===== src/rtl/rv_opfetch_if.sv =====
// ============================================================================
// Module : rv_opfetch_if
// Brief  : Decode/regfile/bypass/execute signal bundle for rv_opfetch.
// Rev    : 1.0  initial release
// ============================================================================
`default_nettype none

interface rv_opfetch_if #(
    parameter int CTRL_W = 16
);
    // decode side
    logic              i_flush;
    logic              i_valid;
    logic              o_ready;
    logic [31:0]       i_pc;
    logic [4:0]        i_rs1;
    logic [4:0]        i_rs2;
    logic [4:0]        i_rd;
    logic [CTRL_W-1:0] i_ctrl;
    // register file read port
    logic              o_rs_valid;
    logic [4:0]        o_rs1;
    logic [4:0]        o_rs2;
    logic [31:0]       i_rdata1;
    logic [31:0]       i_rdata2;
    // bypass sources
    logic              i_ex_valid;
    logic              i_ex_load;
    logic [4:0]        i_ex_rd;
    logic [31:0]       i_ex_data;
    logic              i_wb_write;
    logic [4:0]        i_wb_rd;
    logic [31:0]       i_wb_data;
    // execute side
    logic              o_valid;
    logic              i_ready;
    logic [31:0]       o_pc;
    logic [4:0]        o_rd;
    logic [CTRL_W-1:0] o_ctrl;
    logic [31:0]       o_op1;
    logic [31:0]       o_op2;

    modport slave (
        input  i_flush, i_valid, i_pc, i_rs1, i_rs2, i_rd, i_ctrl,
        input  i_rdata1, i_rdata2,
        input  i_ex_valid, i_ex_load, i_ex_rd, i_ex_data,
        input  i_wb_write, i_wb_rd, i_wb_data,
        input  i_ready,
        output o_ready, o_rs_valid, o_rs1, o_rs2,
        output o_valid, o_pc, o_rd, o_ctrl, o_op1, o_op2
    );

    modport master (
        output i_flush, i_valid, i_pc, i_rs1, i_rs2, i_rd, i_ctrl,
        output i_rdata1, i_rdata2,
        output i_ex_valid, i_ex_load, i_ex_rd, i_ex_data,
        output i_wb_write, i_wb_rd, i_wb_data,
        output i_ready,
        input  o_ready, o_rs_valid, o_rs1, o_rs2,
        input  o_valid, o_pc, o_rd, o_ctrl, o_op1, o_op2
    );
endinterface

`default_nettype wire


===== src/rtl/rv_opfetch.sv =====
// ============================================================================
// Module : rv_opfetch
// Brief  : Single-slot operand-fetch stage with EX/WB bypass, regfile
//          write-gap cover and load-use stall.
//          Define RV_OPFETCH_FWD_EX_EN to enable the EX-result bypass path.
// Rev    : 1.0  initial release
// ============================================================================
`default_nettype none

module rv_opfetch #(
    parameter int CTRL_W = 16
) (
    input  logic        i_clk,
    input  logic        i_reset,
    rv_opfetch_if.slave bus
);

    localparam logic [4:0] c_x0 = 5'd0;

    // S1 slot
    logic              s1_valid_q, s1_valid_d;
    logic [31:0]       s1_pc_q,    s1_pc_d;
    logic [4:0]        s1_rs1_q,   s1_rs1_d;
    logic [4:0]        s1_rs2_q,   s1_rs2_d;
    logic [4:0]        s1_rd_q,    s1_rd_d;
    logic [CTRL_W-1:0] s1_ctrl_q,  s1_ctrl_d;

    // one-cycle-old WB write, covering the regfile write-to-read gap
    logic              wb_write_q, wb_write_d;
    logic [4:0]        wb_rd_q,    wb_rd_d;
    logic [31:0]       wb_data_q,  wb_data_d;

    logic        w_hazard;
    logic        w_ex_blocks;
    logic        w_ex_fwd;
    logic        w_ready;
    logic        w_valid;
    logic        w_accept;
    logic        w_drain;
    logic [31:0] w_op1;
    logic [31:0] w_op2;

    function automatic logic [31:0] resolve(
        input logic [4:0]  rs,
        input logic [31:0] rdata,
        input logic        ex_fwd,
        input logic [4:0]  ex_rd,
        input logic [31:0] ex_data,
        input logic        wb_write,
        input logic [4:0]  wb_rd,
        input logic [31:0] wb_data,
        input logic        dwb_write,
        input logic [4:0]  dwb_rd,
        input logic [31:0] dwb_data
    );
        logic [31:0] v;
        if (rs == c_x0) begin
            v = 32'd0;
        end else if (ex_fwd && (ex_rd == rs)) begin
            v = ex_data;
        end else if (wb_write && (wb_rd == rs)) begin
            v = wb_data;
        end else if (dwb_write && (dwb_rd == rs)) begin
            v = dwb_data;
        end else begin
            v = rdata;
        end
        return v;
    endfunction

`ifdef RV_OPFETCH_FWD_EX_EN
    // only loads stall; ALU results are bypassed from EX
    assign w_ex_blocks = bus.i_ex_load;
    assign w_ex_fwd    = bus.i_ex_valid & ~bus.i_ex_load;
`else
    // no EX bypass: any pending EX write to a source must wait for WB
    assign w_ex_blocks = 1'b1;
    assign w_ex_fwd    = 1'b0;
`endif

    always_comb begin
        w_hazard = s1_valid_q & bus.i_ex_valid & w_ex_blocks
                 & (bus.i_ex_rd != c_x0)
                 & ((bus.i_ex_rd == s1_rs1_q) | (bus.i_ex_rd == s1_rs2_q));
        w_valid  = s1_valid_q & ~w_hazard & ~bus.i_flush;
        w_ready  = ~bus.i_flush & (~s1_valid_q | (bus.i_ready & ~w_hazard));
        w_accept = bus.i_valid & w_ready;
        w_drain  = bus.i_ready & w_valid;
    end

    always_comb begin
        w_op1 = resolve(s1_rs1_q, bus.i_rdata1, w_ex_fwd, bus.i_ex_rd, bus.i_ex_data,
                        bus.i_wb_write, bus.i_wb_rd, bus.i_wb_data,
                        wb_write_q, wb_rd_q, wb_data_q);
        w_op2 = resolve(s1_rs2_q, bus.i_rdata2, w_ex_fwd, bus.i_ex_rd, bus.i_ex_data,
                        bus.i_wb_write, bus.i_wb_rd, bus.i_wb_data,
                        wb_write_q, wb_rd_q, wb_data_q);
    end

    always_comb begin
        s1_valid_d = s1_valid_q;
        s1_pc_d    = s1_pc_q;
        s1_rs1_d   = s1_rs1_q;
        s1_rs2_d   = s1_rs2_q;
        s1_rd_d    = s1_rd_q;
        s1_ctrl_d  = s1_ctrl_q;
        wb_write_d = bus.i_wb_write;
        wb_rd_d    = bus.i_wb_rd;
        wb_data_d  = bus.i_wb_data;

        // flush already forces w_accept low through w_ready
        if (bus.i_flush) begin
            s1_valid_d = 1'b0;
        end else if (w_accept) begin
            s1_valid_d = 1'b1;
            s1_pc_d    = bus.i_pc;
            s1_rs1_d   = bus.i_rs1;
            s1_rs2_d   = bus.i_rs2;
            s1_rd_d    = bus.i_rd;
            s1_ctrl_d  = bus.i_ctrl;
        end else if (w_drain) begin
            s1_valid_d = 1'b0;
        end
    end

    always_ff @(posedge i_clk or posedge i_reset) begin
        if (i_reset) begin
            s1_valid_q <= 1'b0;
            s1_pc_q    <= 32'd0;
            s1_rs1_q   <= 5'd0;
            s1_rs2_q   <= 5'd0;
            s1_rd_q    <= 5'd0;
            s1_ctrl_q  <= '0;
            wb_write_q <= 1'b0;
            wb_rd_q    <= 5'd0;
            wb_data_q  <= 32'd0;
        end else begin
            s1_valid_q <= s1_valid_d;
            s1_pc_q    <= s1_pc_d;
            s1_rs1_q   <= s1_rs1_d;
            s1_rs2_q   <= s1_rs2_d;
            s1_rd_q    <= s1_rd_d;
            s1_ctrl_q  <= s1_ctrl_d;
            wb_write_q <= wb_write_d;
            wb_rd_q    <= wb_rd_d;
            wb_data_q  <= wb_data_d;
        end
    end

    // read addresses go straight through; the regfile latches them on o_rs_valid
    assign bus.o_rs_valid = w_accept;
    assign bus.o_rs1      = bus.i_rs1;
    assign bus.o_rs2      = bus.i_rs2;
    assign bus.o_ready    = w_ready;
    assign bus.o_valid    = w_valid;
    assign bus.o_pc       = s1_pc_q;
    assign bus.o_rd       = s1_rd_q;
    assign bus.o_ctrl     = s1_ctrl_q;
    assign bus.o_op1      = w_op1;
    assign bus.o_op2      = w_op2;

endmodule

`default_nettype wire


===== src/flat_wrapper.sv =====
// flat-port wrapper written by rule: the top's interface ports become plain ports
module rv_opfetch_flat 
#(
    parameter int CTRL_W = 16
)
  (i_clk, i_reset, bus_i_flush, bus_i_valid, bus_i_pc, bus_i_rs1, bus_i_rs2, bus_i_rd, bus_i_ctrl, bus_i_rdata1, bus_i_rdata2, bus_i_ex_valid, bus_i_ex_load, bus_i_ex_rd, bus_i_ex_data, bus_i_wb_write, bus_i_wb_rd, bus_i_wb_data, bus_i_ready, bus_o_ready, bus_o_rs_valid, bus_o_rs1, bus_o_rs2, bus_o_valid, bus_o_pc, bus_o_rd, bus_o_ctrl, bus_o_op1, bus_o_op2);
  rv_opfetch_if #(.CTRL_W(CTRL_W)) bus_i ();
  input  logic i_clk;
  input  logic i_reset;
  input wire logic [$bits(bus_i.i_flush)-1:0] bus_i_flush;
  input wire logic [$bits(bus_i.i_valid)-1:0] bus_i_valid;
  input wire logic [$bits(bus_i.i_pc)-1:0] bus_i_pc;
  input wire logic [$bits(bus_i.i_rs1)-1:0] bus_i_rs1;
  input wire logic [$bits(bus_i.i_rs2)-1:0] bus_i_rs2;
  input wire logic [$bits(bus_i.i_rd)-1:0] bus_i_rd;
  input wire logic [$bits(bus_i.i_ctrl)-1:0] bus_i_ctrl;
  input wire logic [$bits(bus_i.i_rdata1)-1:0] bus_i_rdata1;
  input wire logic [$bits(bus_i.i_rdata2)-1:0] bus_i_rdata2;
  input wire logic [$bits(bus_i.i_ex_valid)-1:0] bus_i_ex_valid;
  input wire logic [$bits(bus_i.i_ex_load)-1:0] bus_i_ex_load;
  input wire logic [$bits(bus_i.i_ex_rd)-1:0] bus_i_ex_rd;
  input wire logic [$bits(bus_i.i_ex_data)-1:0] bus_i_ex_data;
  input wire logic [$bits(bus_i.i_wb_write)-1:0] bus_i_wb_write;
  input wire logic [$bits(bus_i.i_wb_rd)-1:0] bus_i_wb_rd;
  input wire logic [$bits(bus_i.i_wb_data)-1:0] bus_i_wb_data;
  input wire logic [$bits(bus_i.i_ready)-1:0] bus_i_ready;
  output wire logic [$bits(bus_i.o_ready)-1:0] bus_o_ready;
  output wire logic [$bits(bus_i.o_rs_valid)-1:0] bus_o_rs_valid;
  output wire logic [$bits(bus_i.o_rs1)-1:0] bus_o_rs1;
  output wire logic [$bits(bus_i.o_rs2)-1:0] bus_o_rs2;
  output wire logic [$bits(bus_i.o_valid)-1:0] bus_o_valid;
  output wire logic [$bits(bus_i.o_pc)-1:0] bus_o_pc;
  output wire logic [$bits(bus_i.o_rd)-1:0] bus_o_rd;
  output wire logic [$bits(bus_i.o_ctrl)-1:0] bus_o_ctrl;
  output wire logic [$bits(bus_i.o_op1)-1:0] bus_o_op1;
  output wire logic [$bits(bus_i.o_op2)-1:0] bus_o_op2;
  assign bus_i.i_flush = bus_i_flush;
  assign bus_i.i_valid = bus_i_valid;
  assign bus_i.i_pc = bus_i_pc;
  assign bus_i.i_rs1 = bus_i_rs1;
  assign bus_i.i_rs2 = bus_i_rs2;
  assign bus_i.i_rd = bus_i_rd;
  assign bus_i.i_ctrl = bus_i_ctrl;
  assign bus_i.i_rdata1 = bus_i_rdata1;
  assign bus_i.i_rdata2 = bus_i_rdata2;
  assign bus_i.i_ex_valid = bus_i_ex_valid;
  assign bus_i.i_ex_load = bus_i_ex_load;
  assign bus_i.i_ex_rd = bus_i_ex_rd;
  assign bus_i.i_ex_data = bus_i_ex_data;
  assign bus_i.i_wb_write = bus_i_wb_write;
  assign bus_i.i_wb_rd = bus_i_wb_rd;
  assign bus_i.i_wb_data = bus_i_wb_data;
  assign bus_i.i_ready = bus_i_ready;
  assign bus_o_ready = bus_i.o_ready;
  assign bus_o_rs_valid = bus_i.o_rs_valid;
  assign bus_o_rs1 = bus_i.o_rs1;
  assign bus_o_rs2 = bus_i.o_rs2;
  assign bus_o_valid = bus_i.o_valid;
  assign bus_o_pc = bus_i.o_pc;
  assign bus_o_rd = bus_i.o_rd;
  assign bus_o_ctrl = bus_i.o_ctrl;
  assign bus_o_op1 = bus_i.o_op1;
  assign bus_o_op2 = bus_i.o_op2;
  rv_opfetch #(.CTRL_W(CTRL_W)) u_core (.i_clk(i_clk), .i_reset(i_reset), .bus(bus_i));
endmodule

===== config.mk =====
export PLATFORM = asap7
export DESIGN_NAME = rv_opfetch_flat
export DESIGN_NICKNAME = d
export VERILOG_FILES = /design/src/rtl/rv_opfetch_if.sv /design/src/rtl/rv_opfetch.sv /design/src/flat_wrapper.sv
export SDC_FILE = /design/constraint.sdc
export NUM_CORES = 1
export LEC_CHECK = 0
export ABC_AREA = 1
export ABC_CLOCK_PERIOD_IN_PS = 580
export BUFFER_PORTS_ARGS = -buffer_cell BUFx2_ASAP7_75t_R
export CAP_MARGIN = 40
export CORE_ASPECT_RATIO = 1.25
export CORE_MARGIN = 1.5
export CORE_UTILIZATION = 35
export CORNER = BC
export DETAILED_ROUTE_END_ITERATION = 8
export PLACE_DENSITY = 0.7
export SYNTH_ARGS = -nofsm -noshare
export SYNTH_HDL_FRONTEND = slang
export SYNTH_SLANG_ARGS = --single-unit

===== constraint.sdc =====
# times in ps, capacitances in fF
create_clock -name i_clk -period 580 [get_ports i_clk]
set_input_delay 87 -clock i_clk [delete_from_list [all_inputs] [get_ports i_clk]]
set_output_delay 87 -clock i_clk [all_outputs]
set_load 1 [all_outputs]

==> flow_metrics.py, run 1 <==
metrics = {
    "min_path": {
        "hold_path.class": "in -> reg",
        "hold_path_depth": 1,
    },
    "critical_path": {
        "cp-end-kind": "output port",
        "reg2regPathDepth": 9,
        "worstPathMaxFanout": 36,
        "worstPathArrival_ps": 339,
        "max_stage_delay_ps": 58,
        "critPathSlowestCell": "DFFASRHQNx1",
        "cp_cell_sequence": "XOR2x2, AND3x1, NAND2x2, BUFx6f, OAI21x1, AOI21x1, BUFx2",
        "crit_path_start_kind": "flip-flop",
        "criticalPathCategory": "reg -> out",
        "required_ps": 493,
    },
    "logic_synthesis": {
        "yosysMostFrequentCell": "OAI21x1",
        "yosysSeqAreaShare": 0.357,
        "synth_seq_cells": 102,
        "synthArstFlopShare": 1.00,
        "syn-cell-area_um2": 108,
        "ys.flop_type": "DFFASRHQNx1",
        "postSynthCellCount": 756,
        "netlist_top_cells_count": "OAI21x1 (129), DFFASRHQNx1 (102), NAND2x1 (101)",
        "synth.distinct_cells": 21,
        "yosys_warnings": 1,
        "post_synth.cell_area_avg_um2": 0.143,
        "synth_area_leaders": "DFFASRHQNx1 (36%), OAI21x1 (14%), NAND3x1 (9.6%)",
        "yosysTopAreaCell": "DFFASRHQNx1",
        "yosysTopAreaCellShare": 0.357,
    },
    "status": {
        "status": "completed",
    },
    "clock_network": {
        "cts_buffers": 9,
        "path_clk_slew_ps": 27,
        "cts_tree": "done",
        "insertion_delay_ps": 53,
        "cts_setup_buffers": 0,
        "cts_max_level": 3,
        "clk_path_buf_depth": 2,
        "clock_sinks": 102,
        "ctsHoldBuffers": 0,
        "cts_resized": 0,
        "cts_root_buf": "BUFx4",
    },
    "placement": {
        "gp_congestion": 0.550,
        "numPortBuffers": 305,
        "hpwl_mm": 2.23,
    },
    "drt": {
        "drc": 0,
        "wl_m4_um": 401,
        "drt-vias-per-instance": 6.59,
        "drt_first_pass_iters": 2,
        "detailedRoute.firstIterationViolations": 152,
        "finalWirelength_mm": 2.89,
        "postRouteAntennaNets": 0,
        "drt-m2-wl_mm": 1.10,
        "vias": 8371,
        "wl_m3_mm": 1.25,
        "wire_per_inst_um": 2.28,
    },
    "timing": {
        "maxSlewHeadroom": 0.370,
        "finalCritPeriodShare": 0.734,
        "finalClockSkew_ps": 5.43,
        "fin_tns_setup_ps": 0,
        "finalHoldViolCount": 0,
        "slew_violations": 0,
        "rsz0062_at_grt": "false",
        "tightest_slew_ps": 201,
        "finalSetupViolations": 0,
        "period_minus_slack_ps": 426,
        "fmax_ghz": 2.35,
    },
    "floorplan": {
        "placeableCoreArea_um2": 305,
        "pin_count": 339,
        "dieWidth_um": 18.7,
        "dieArea_um2": 425,
        "die_h_um": 22.7,
        "start_util": 0.355,
        "row_count": 72,
    },
    "grt": {
        "grt_pass1_wl_mm": 4.43,
        "grt.total_usage": 0.0822,
        "globalRouteOverflowTotal": 0,
        "grt_pass1_vias": 7855,
        "grt_max_degree": 65,
    },
    "cells_and_area": {
        "drive_above_1_share": 0.422,
        "utilization": 0.455,
        "n_antenna_cell": 0,
        "syn2layout_area_growth_pct": 28.1,
        "fin_nets": 1331,
    },
    "job": {
        "cap_viol_max_count": 0,
    },
    "pwr": {
        "leakage_nw": 69.5,
        "peakVddDrop_mv": 1.82,
        "pwr_density_cell_nw_per_um2": 5800,
    },
}
==> power breakdown <==
group	total (W)	leakage [nW]	internal [W]	switching (W)
Combinational	0.000379	56.4	0.000176	0.000203
Sequential	0.000267	11.8	0.000250	0.0000172
Clock	0.000159	1.34	0.0000546	0.000105
==> routing by layer <==
metal / track usage / part of all wire / vias to the layer above
M7: 0 / 0 / -
M6: 0 / 0 / 0
M5: 0.0261 / 0.049 / 0
M4: 0.0451 / 0.14 / 123
M3: 0.146 / 0.43 / 563
M2: 0.190 / 0.38 / 4584
M1: - / - / 3101
==> through the flow <==
| step | total power [W] | worst slack (ps) | hold WS (ps) | area (um^2) | instances |
|---|---|---|---|---|---|
| after floorplan | 0.000534 | 288 | 37.0 | 113 | 857 |
| after global placement | 0.000651 | 193 | 38.1 | 135 | 1250 |
| after detailed placement | 0.000656 | 194 | 38.7 | 136 | 1254 |
| after CTS | 0.000814 | 163 | 30.4 | 139 | 1270 |
| after global routing | 0.000841 | 146 | 26.3 | 139 | 1271 |
| final | 0.000806 | 154 | 33.0 | 139 | 1271 |
==> cell usage in the layout, fill, tap and decap left out, drive strengths merged <==
cell | netlist | final
AND3 | 10 | 10
AO21 | 2 | 2
AOI21 | 65 | 65
BUF | 68 | 332
CKINVDC | 0 | 2
DFFASRHQN | 102 | 102
INV | 73 | 77
NAND2 | 137 | 137
NAND3 | 65 | 65
NOR2 | 7 | 7
NOR3 | 1 | 1
OA21 | 64 | 64
OAI21 | 129 | 129
OR5 | 2 | 2
TIEHI | 1 | 102
XNOR2 | 19 | 19
XOR2 | 11 | 11
==> cell families after synthesis <==
| kind of cell | count (synthesis) | share of synthesized area |
|---|---|---|
| AOI/OAI and AO/OA | 260 | 0.271 |
| other | 1 | 0.000404 |
| DFF | 102 | 0.357 |
| xor gates and xnor gates | 30 | 0.0444 |
| buffers and inverters | 141 | 0.0827 |
| and+or+nand+nor | 222 | 0.245 |
==> critical path: cells and delay by family (launching register included) <==
| kind | cells | cell delay (ps) |
|---|---|---|
| AO/OA/AOI/OAI | 2 | 30 |
| AND/OR/NAND/NOR | 2 | 59 |
| buffers and inverters | 2 | 59 |
| XOR/XNOR | 1 | 30 |
| flip-flops | 1 | 58 |
==> final timing paths <==
path	startpoint	to	slack, ps
worst max-delay path	u_core.s1_rs1_q[1]	bus_o_op1[29]	154
worst min-delay path	bus_i_wb_data[9]	u_core.wb_data_q[9]	33
worst max register to register	u_core.s1_rs2_q[3]	u_core.bus.o_pc[1]	257
worst min register to register	u_core.s1_valid_q	u_core.s1_valid_q	39
max in group asynchronous	i_reset	u_core.s1_rs2_q[4]	452
min in group asynchronous	i_reset	u_core.bus.o_pc[9]	49
==> state kept, by name, summed over array words and instances, names as in the netlist <==
signal,flops
u_core.s1_valid_q,1
u_core.s1_rs1_q,5
u_core.bus.o_ctrl,16
u_core.bus.o_rd,5
u_core.wb_rd_q,5
u_core.wb_data_q,32
u_core.bus.o_pc,32
u_core.wb_write_q,1
u_core.s1_rs2_q,5
==> layout make-up <==
class	count	area, um^2
clock buffers	10	1.09
flip-flops and latches	102	38.7
clock inverters	6	1.05
multi-input cells	512	60.9
tie cells	102	4.46
fillers	1529	167
inverters	73	3.22
well taps	144	4.20
repair buffers	322	25.3
(Power assumes the default switching activity.)
==> run 2, diff against run 1 <==
- ABC_CLOCK_PERIOD_IN_PS: 580 -> 365
- PLACE_DENSITY: 0.7 -> 0.73
- clock period: 580 -> 365 ps (I/O delays scaled with it)
==> run 2 against run 1 <==
Design area is 1.6% higher; largest cell class unchanged; die area stayed put; sequential share of layout area is 0.43 points lower; combinational power is 60% higher; worst hold slack worse by 28 ps; via count is 2.7% higher; clock power is 72% higher; wire length is 0.90% higher; first-iteration DRC count is 7.9% lower; cell count is 3.5% higher; flip-flop and latch count stayed put; highest routed layer unchanged; critical path depth is 1 higher; critical path type unchanged.
==> flow_metrics.py, run 2 (same netlist as run 1, synthesis figures left out) <==
metrics = {
    "min_path": {
        "hold_end": "u_core.wb_data_q[18]",
        "hp-start": "bus_i_wb_data[18]",
        "hold_path.class": "in -> reg",
        "hold_path_depth": 1,
    },
    "critical_path": {
        "required_ps": 310,
        "worstPathMaxFanout": 23,
        "reg2regPathDepth": 9,
        "cp-end-kind": "output port",
        "worstPathArrival_ps": 287,
        "regToRegEndpoint": "u_core.bus.o_ctrl[7]",
        "crit_path_start_kind": "flip-flop",
        "timing.rr.start": "u_core.s1_rs2_q[3]",
        "criticalPathCategory": "reg -> out",
        "r2r_setup_slack_ps": 95,
    },
    "cells_and_area": {
        "most-common-layout-cells": "BUFx2 (337), OAI21x1 (129), DFFASRHQNx1 (102), TIEHIx1 (102), NAND2x1 (98)",
        "design_area_um2": 141,
        "drive_above_1_share": 0.445,
        "layout_commonest_cell": "BUFx2",
        "fin_nets": 1376,
        "n_antenna_cell": 0,
        "fillCellCount": 1513,
        "syn2layout_area_growth_pct": 30.1,
    },
    "timing": {
        "layout_setup_ws_ps": 23.2,
        "finalSetupViolations": 0,
        "rsz0062_at_grt": "false",
        "fin_tns_setup_ps": 0,
        "whs_ps": 5.12,
        "finalHoldViolCount": 0,
        "slew_violations": 0,
        "finalClockSkew_ps": 4.93,
        "finalCritPeriodShare": 0.936,
        "period_minus_slack_ps": 342,
        "maxSlewHeadroom": 0.428,
        "fmax_ghz": 2.93,
        "tightest_slew_ps": 183,
    },
    "floorplan": {
        "placeableCoreArea_um2": 305,
        "pin_count": 339,
        "row_count": 72,
        "die_h_um": 22.7,
        "dieArea_um2": 425,
        "start_util": 0.355,
        "dieWidth_um": 18.7,
    },
    "grt": {
        "top_usage_layer": "M2",
        "grt_max_degree": 56,
        "grt_pass1_vias": 8104,
        "grtUsagem3": 0.152,
        "globalRouteOverflowTotal": 0,
        "grt_use_m2": 0.176,
        "use_m4": 0.0517,
        "grt_pass1_wl_mm": 4.42,
        "grt.total_usage": 0.0820,
    },
    "placement": {
        "gp_congestion": 0.546,
        "pre_cts_slack_ps": 77.8,
        "hpwl_mm": 2.29,
        "numPortBuffers": 305,
        "placed_cell_area_um2": 137,
    },
    "status": {
        "status": "completed",
    },
    "pwr": {
        "pwr_density_cell_nw_per_um2": 9240,
        "leakage_nw": 70.9,
        "peakVddDrop_mv": 3.00,
    },
    "drt": {
        "drc": 0,
        "drt_first_pass_iters": 2,
        "finalWirelength_mm": 2.92,
        "postRouteAntennaNets": 0,
        "wire_per_inst_um": 2.22,
        "detailedRoute.firstIterationViolations": 140,
        "drt-vias-per-instance": 6.53,
        "vias": 8600,
    },
    "clock_network": {
        "insertion_delay_ps": 52,
        "path_clk_slew_ps": 26,
        "clk_path_buf_depth": 2,
        "cts_tree": "done",
        "cts_root_buf": "BUFx4",
        "cts_buffers": 9,
        "cts_max_level": 3,
        "clock_sinks": 102,
        "cts_setup_buffers": 0,
    },
    "job": {
        "cap_viol_max_count": 0,
    },
}
[run 2: stage by stage]
step	utilization	total power, W	cells
final	0.462	0.00130	1316
after global routing	0.462	0.00136	1316
after CTS	0.454	0.00131	1285
after detailed placement	0.448	0.00104	1268
after global placement	0.448	0.00103	1268
after floorplan	-	0.000848	857
[run 2: worst max-delay path by stage]
stage,slack [ps],start,endpoint
2_1_floorplan,123,i_reset,u_core.bus.o_ctrl[0]
3_3_place_gp,78,bus_i_wb_rd[2],bus_o_op1[22]
3_5_place_dp,78,bus_i_wb_rd[1],bus_o_op1[22]
4_1_cts,25,u_core.s1_rs2_q[2],bus_o_op2[13]
5_1_grt,11,u_core.s1_rs2_q[3],bus_o_op2[26]
6_report,23,u_core.s1_rs2_q[2],bus_o_op2[26]
[run 2: what timing repair did]
action / 4_1_cts / 5_1_grt
hold buffers: 1 / 31
hold endpoints to repair: 1 / 31
resized for setup: 0 / 0
[run 2: where the power goes]
group	switching, W	internal, W	leakage (nW)
clock	0.000152	0.000121	1.58
sequential	0.0000276	0.000398	11.8
combinational	0.000324	0.000281	57.5
total	0.000504	0.000799	70.9
[run 2: cell type report]
| class | count | area (um^2) | share of cell area |
|---|---|---|---|
| Inverter | 73 | 3.22 | 0.0228 |
| Sequential cell | 102 | 38.7 | 0.274 |
| Clock inverter | 3 | 0.277 | 0.00196 |
| Multi-Input combinational cell | 512 | 60.9 | 0.432 |
| Tie cell | 102 | 4.46 | 0.0316 |
| Tap cell | 144 | 4.20 | 0.0298 |
| Timing Repair Buffer | 367 | 27.7 | 0.196 |
| Clock buffer | 13 | 1.68 | 0.0119 |
[run 2: worst max-delay path: stages (launching register included)]
cell	delay, ps
DFFASRHQNx1	58
XNOR2x2	26
AND3x1	23
NAND2x2	26
BUFx6f	31
NAND2x1	13
OA21x2	17
AOI21x1	7
BUFx2	19
[run 2: layer usage]
metal	wire, um	part of all wire
M7	0	0
M4	428	0.15
M2	1060	0.36
M3	1290	0.44
M5	140	0.048
M6	0	0
==> run 3, diff against run 2 <==
- HOLD_SLACK_MARGIN: not set -> 6.0
==> run 3 against run 2 <==
First-iteration DRC count is 11% lower; clock power is essentially flat; setup slack worse by 0.56 ps; largest cell class unchanged; highest routed layer unchanged; register-to-register slack barely moved; sequential share of layout area fell by 0.085 points; worst hold slack better by 8.6 ps.
==> flow_metrics.py, run 3 (same netlist as run 1, synthesis figures left out) <==
metrics = {
    "grt": {
        "grt_pass1_vias": 8281,
        "grt_pass1_wl_mm": 4.47,
        "grt_max_degree": 56,
        "globalRouteOverflowTotal": 0,
        "grt.total_usage": 0.0826,
    },
    "cells_and_area": {
        "fillCellCount": 1516,
        "n_antenna_cell": 0,
        "design_area_um2": 141,
        "fin_nets": 1382,
        "most-common-layout-cells": "BUFx2 (343), OAI21x1 (129), DFFASRHQNx1 (102), TIEHIx1 (102), NAND2x1 (98)",
        "syn2layout_area_growth_pct": 30.5,
        "layout_commonest_cell": "BUFx2",
        "drive_above_1_share": 0.447,
    },
    "critical_path": {
        "required_ps": 310,
        "worstPathMaxFanout": 23,
        "crit_family": "simple AND/OR/NAND/NOR gates",
        "max_stage_delay_ps": 58,
        "worstPathArrival_ps": 288,
        "cp_cell_sequence": "XNOR2x2, AND3x1, NAND2x2, BUFx6f, NAND2x1, OA21x2, AOI21x1, BUFx2",
        "cp-end-kind": "output port",
        "crit_buf_inv": 2,
        "crit_path_start_kind": "flip-flop",
        "criticalPathCategory": "reg -> out",
        "critPathSlowestCell": "DFFASRHQNx1",
    },
    "placement": {
        "gp_congestion": 0.546,
        "placed_cell_area_um2": 137,
        "pre_cts_slack_ps": 77.8,
        "numPortBuffers": 305,
        "hpwl_mm": 2.29,
    },
    "drt": {
        "postRouteAntennaNets": 0,
        "drt-vias-per-instance": 6.48,
        "vias": 8570,
        "drt_first_pass_iters": 4,
        "drc": 0,
        "detailedRoute.firstIterationViolations": 125,
        "wl_m4_um": 425,
        "wire_per_inst_um": 2.21,
        "finalWirelength_mm": 2.92,
        "drt-m2-wl_mm": 1.06,
        "wl_m3_mm": 1.30,
    },
    "timing": {
        "finalHoldViolCount": 0,
        "fin_tns_setup_ps": 0,
        "finalSetupViolations": 0,
        "maxSlewHeadroom": 0.415,
        "rsz0062_at_grt": "false",
        "whs_ps": 13.7,
        "slew_violations": 0,
        "finalCritPeriodShare": 0.938,
        "layout_setup_ws_ps": 22.6,
        "tightest_slew_ps": 187,
        "finalClockSkew_ps": 4.96,
        "fmax_ghz": 2.92,
        "period_minus_slack_ps": 342,
    },
    "clock_network": {
        "clk_path_buf_depth": 2,
        "cts_resized": 0,
        "cts_max_level": 3,
        "clock_sinks": 102,
        "path_clk_slew_ps": 26,
        "cts_root_buf": "BUFx4",
        "ctsHoldBuffers": 38,
        "cts_setup_buffers": 0,
        "cts_buffers": 9,
        "insertion_delay_ps": 52,
        "cts_tree": "done",
    },
    "pwr": {
        "peakVddDrop_mv": 2.99,
        "leakage_nw": 71.2,
        "pwr_density_cell_nw_per_um2": 9220,
    },
    "min_path": {
        "hold_path.class": "in -> reg",
    },
    "floorplan": {
        "row_count": 72,
        "dieWidth_um": 18.7,
        "placeableCoreArea_um2": 305,
        "die_h_um": 22.7,
        "pin_count": 339,
        "start_util": 0.355,
        "dieArea_um2": 425,
    },
    "status": {
        "status": "completed",
    },
    "job": {
        "cap_viol_max_count": 0,
    },
}
-- run 3: cell count changes in the layout (fill, tap and decap cells not counted) --
cell,previous run,this run
BUFx2,337,343
-- run 3: stage by stage --
stage | util | instances | total power, W
finish | 0.463 | 1322 | 0.00130
detailed placement | 0.448 | 1268 | 0.00104
global placement | 0.448 | 1268 | 0.00103
CTS | 0.463 | 1322 | 0.00132
floorplan | - | 857 | 0.000848
global route | 0.463 | 1322 | 0.00136
-- run 3: layout make-up --
| type | instances | area, um^2 | share of cell area |
|---|---|---|---|
| repair buffers | 373 | 28.1 | 0.199 |
| tie cells | 102 | 4.46 | 0.0315 |
| clock inverters | 3 | 0.277 | 0.00196 |
| flip-flops and latches | 102 | 38.7 | 0.273 |
| multi-input cells | 512 | 60.9 | 0.430 |
| well taps | 144 | 4.20 | 0.0297 |
| inverters | 73 | 3.22 | 0.0228 |
| clock buffers | 13 | 1.68 | 0.0119 |
-- run 3: layer usage --
layer / track usage / share of wire / vias to the layer above
M1: - / - / 3203
M3: 0.155 / 0.44 / 552
M7: 0 / 0 / -
M5: 0.0244 / 0.048 / 0
M4: 0.0499 / 0.15 / 128
M6: 0 / 0 / 0
M2: 0.178 / 0.36 / 4687
-- run 3: where the power goes --
part	internal [W]	switching (W)
logic	0.000281	0.000325
registers	0.000398	0.0000276
clock network	0.000121	0.000152
total	0.000800	0.000505
-- run 3: final timing paths --
| check | start | slack [ps] | endpoint | depth (start not counted) |
|---|---|---|---|---|
| min in group asynchronous | i_reset | 28 | u_core.wb_data_q[28] | 2 |
| min | bus_i_wb_data[20] | 14 | u_core.wb_data_q[20] | 2 |
| max | u_core.s1_rs2_q[2] | 23 | bus_o_op2[26] | 8 |
| max in group asynchronous | i_reset | 236 | u_core.s1_rs1_q[4] | 3 |
| max reg2reg | u_core.s1_rs2_q[3] | 95 | u_core.bus.o_ctrl[7] | 9 |
| min reg2reg | u_core.s1_valid_q | 39 | u_core.s1_valid_q | 1 |
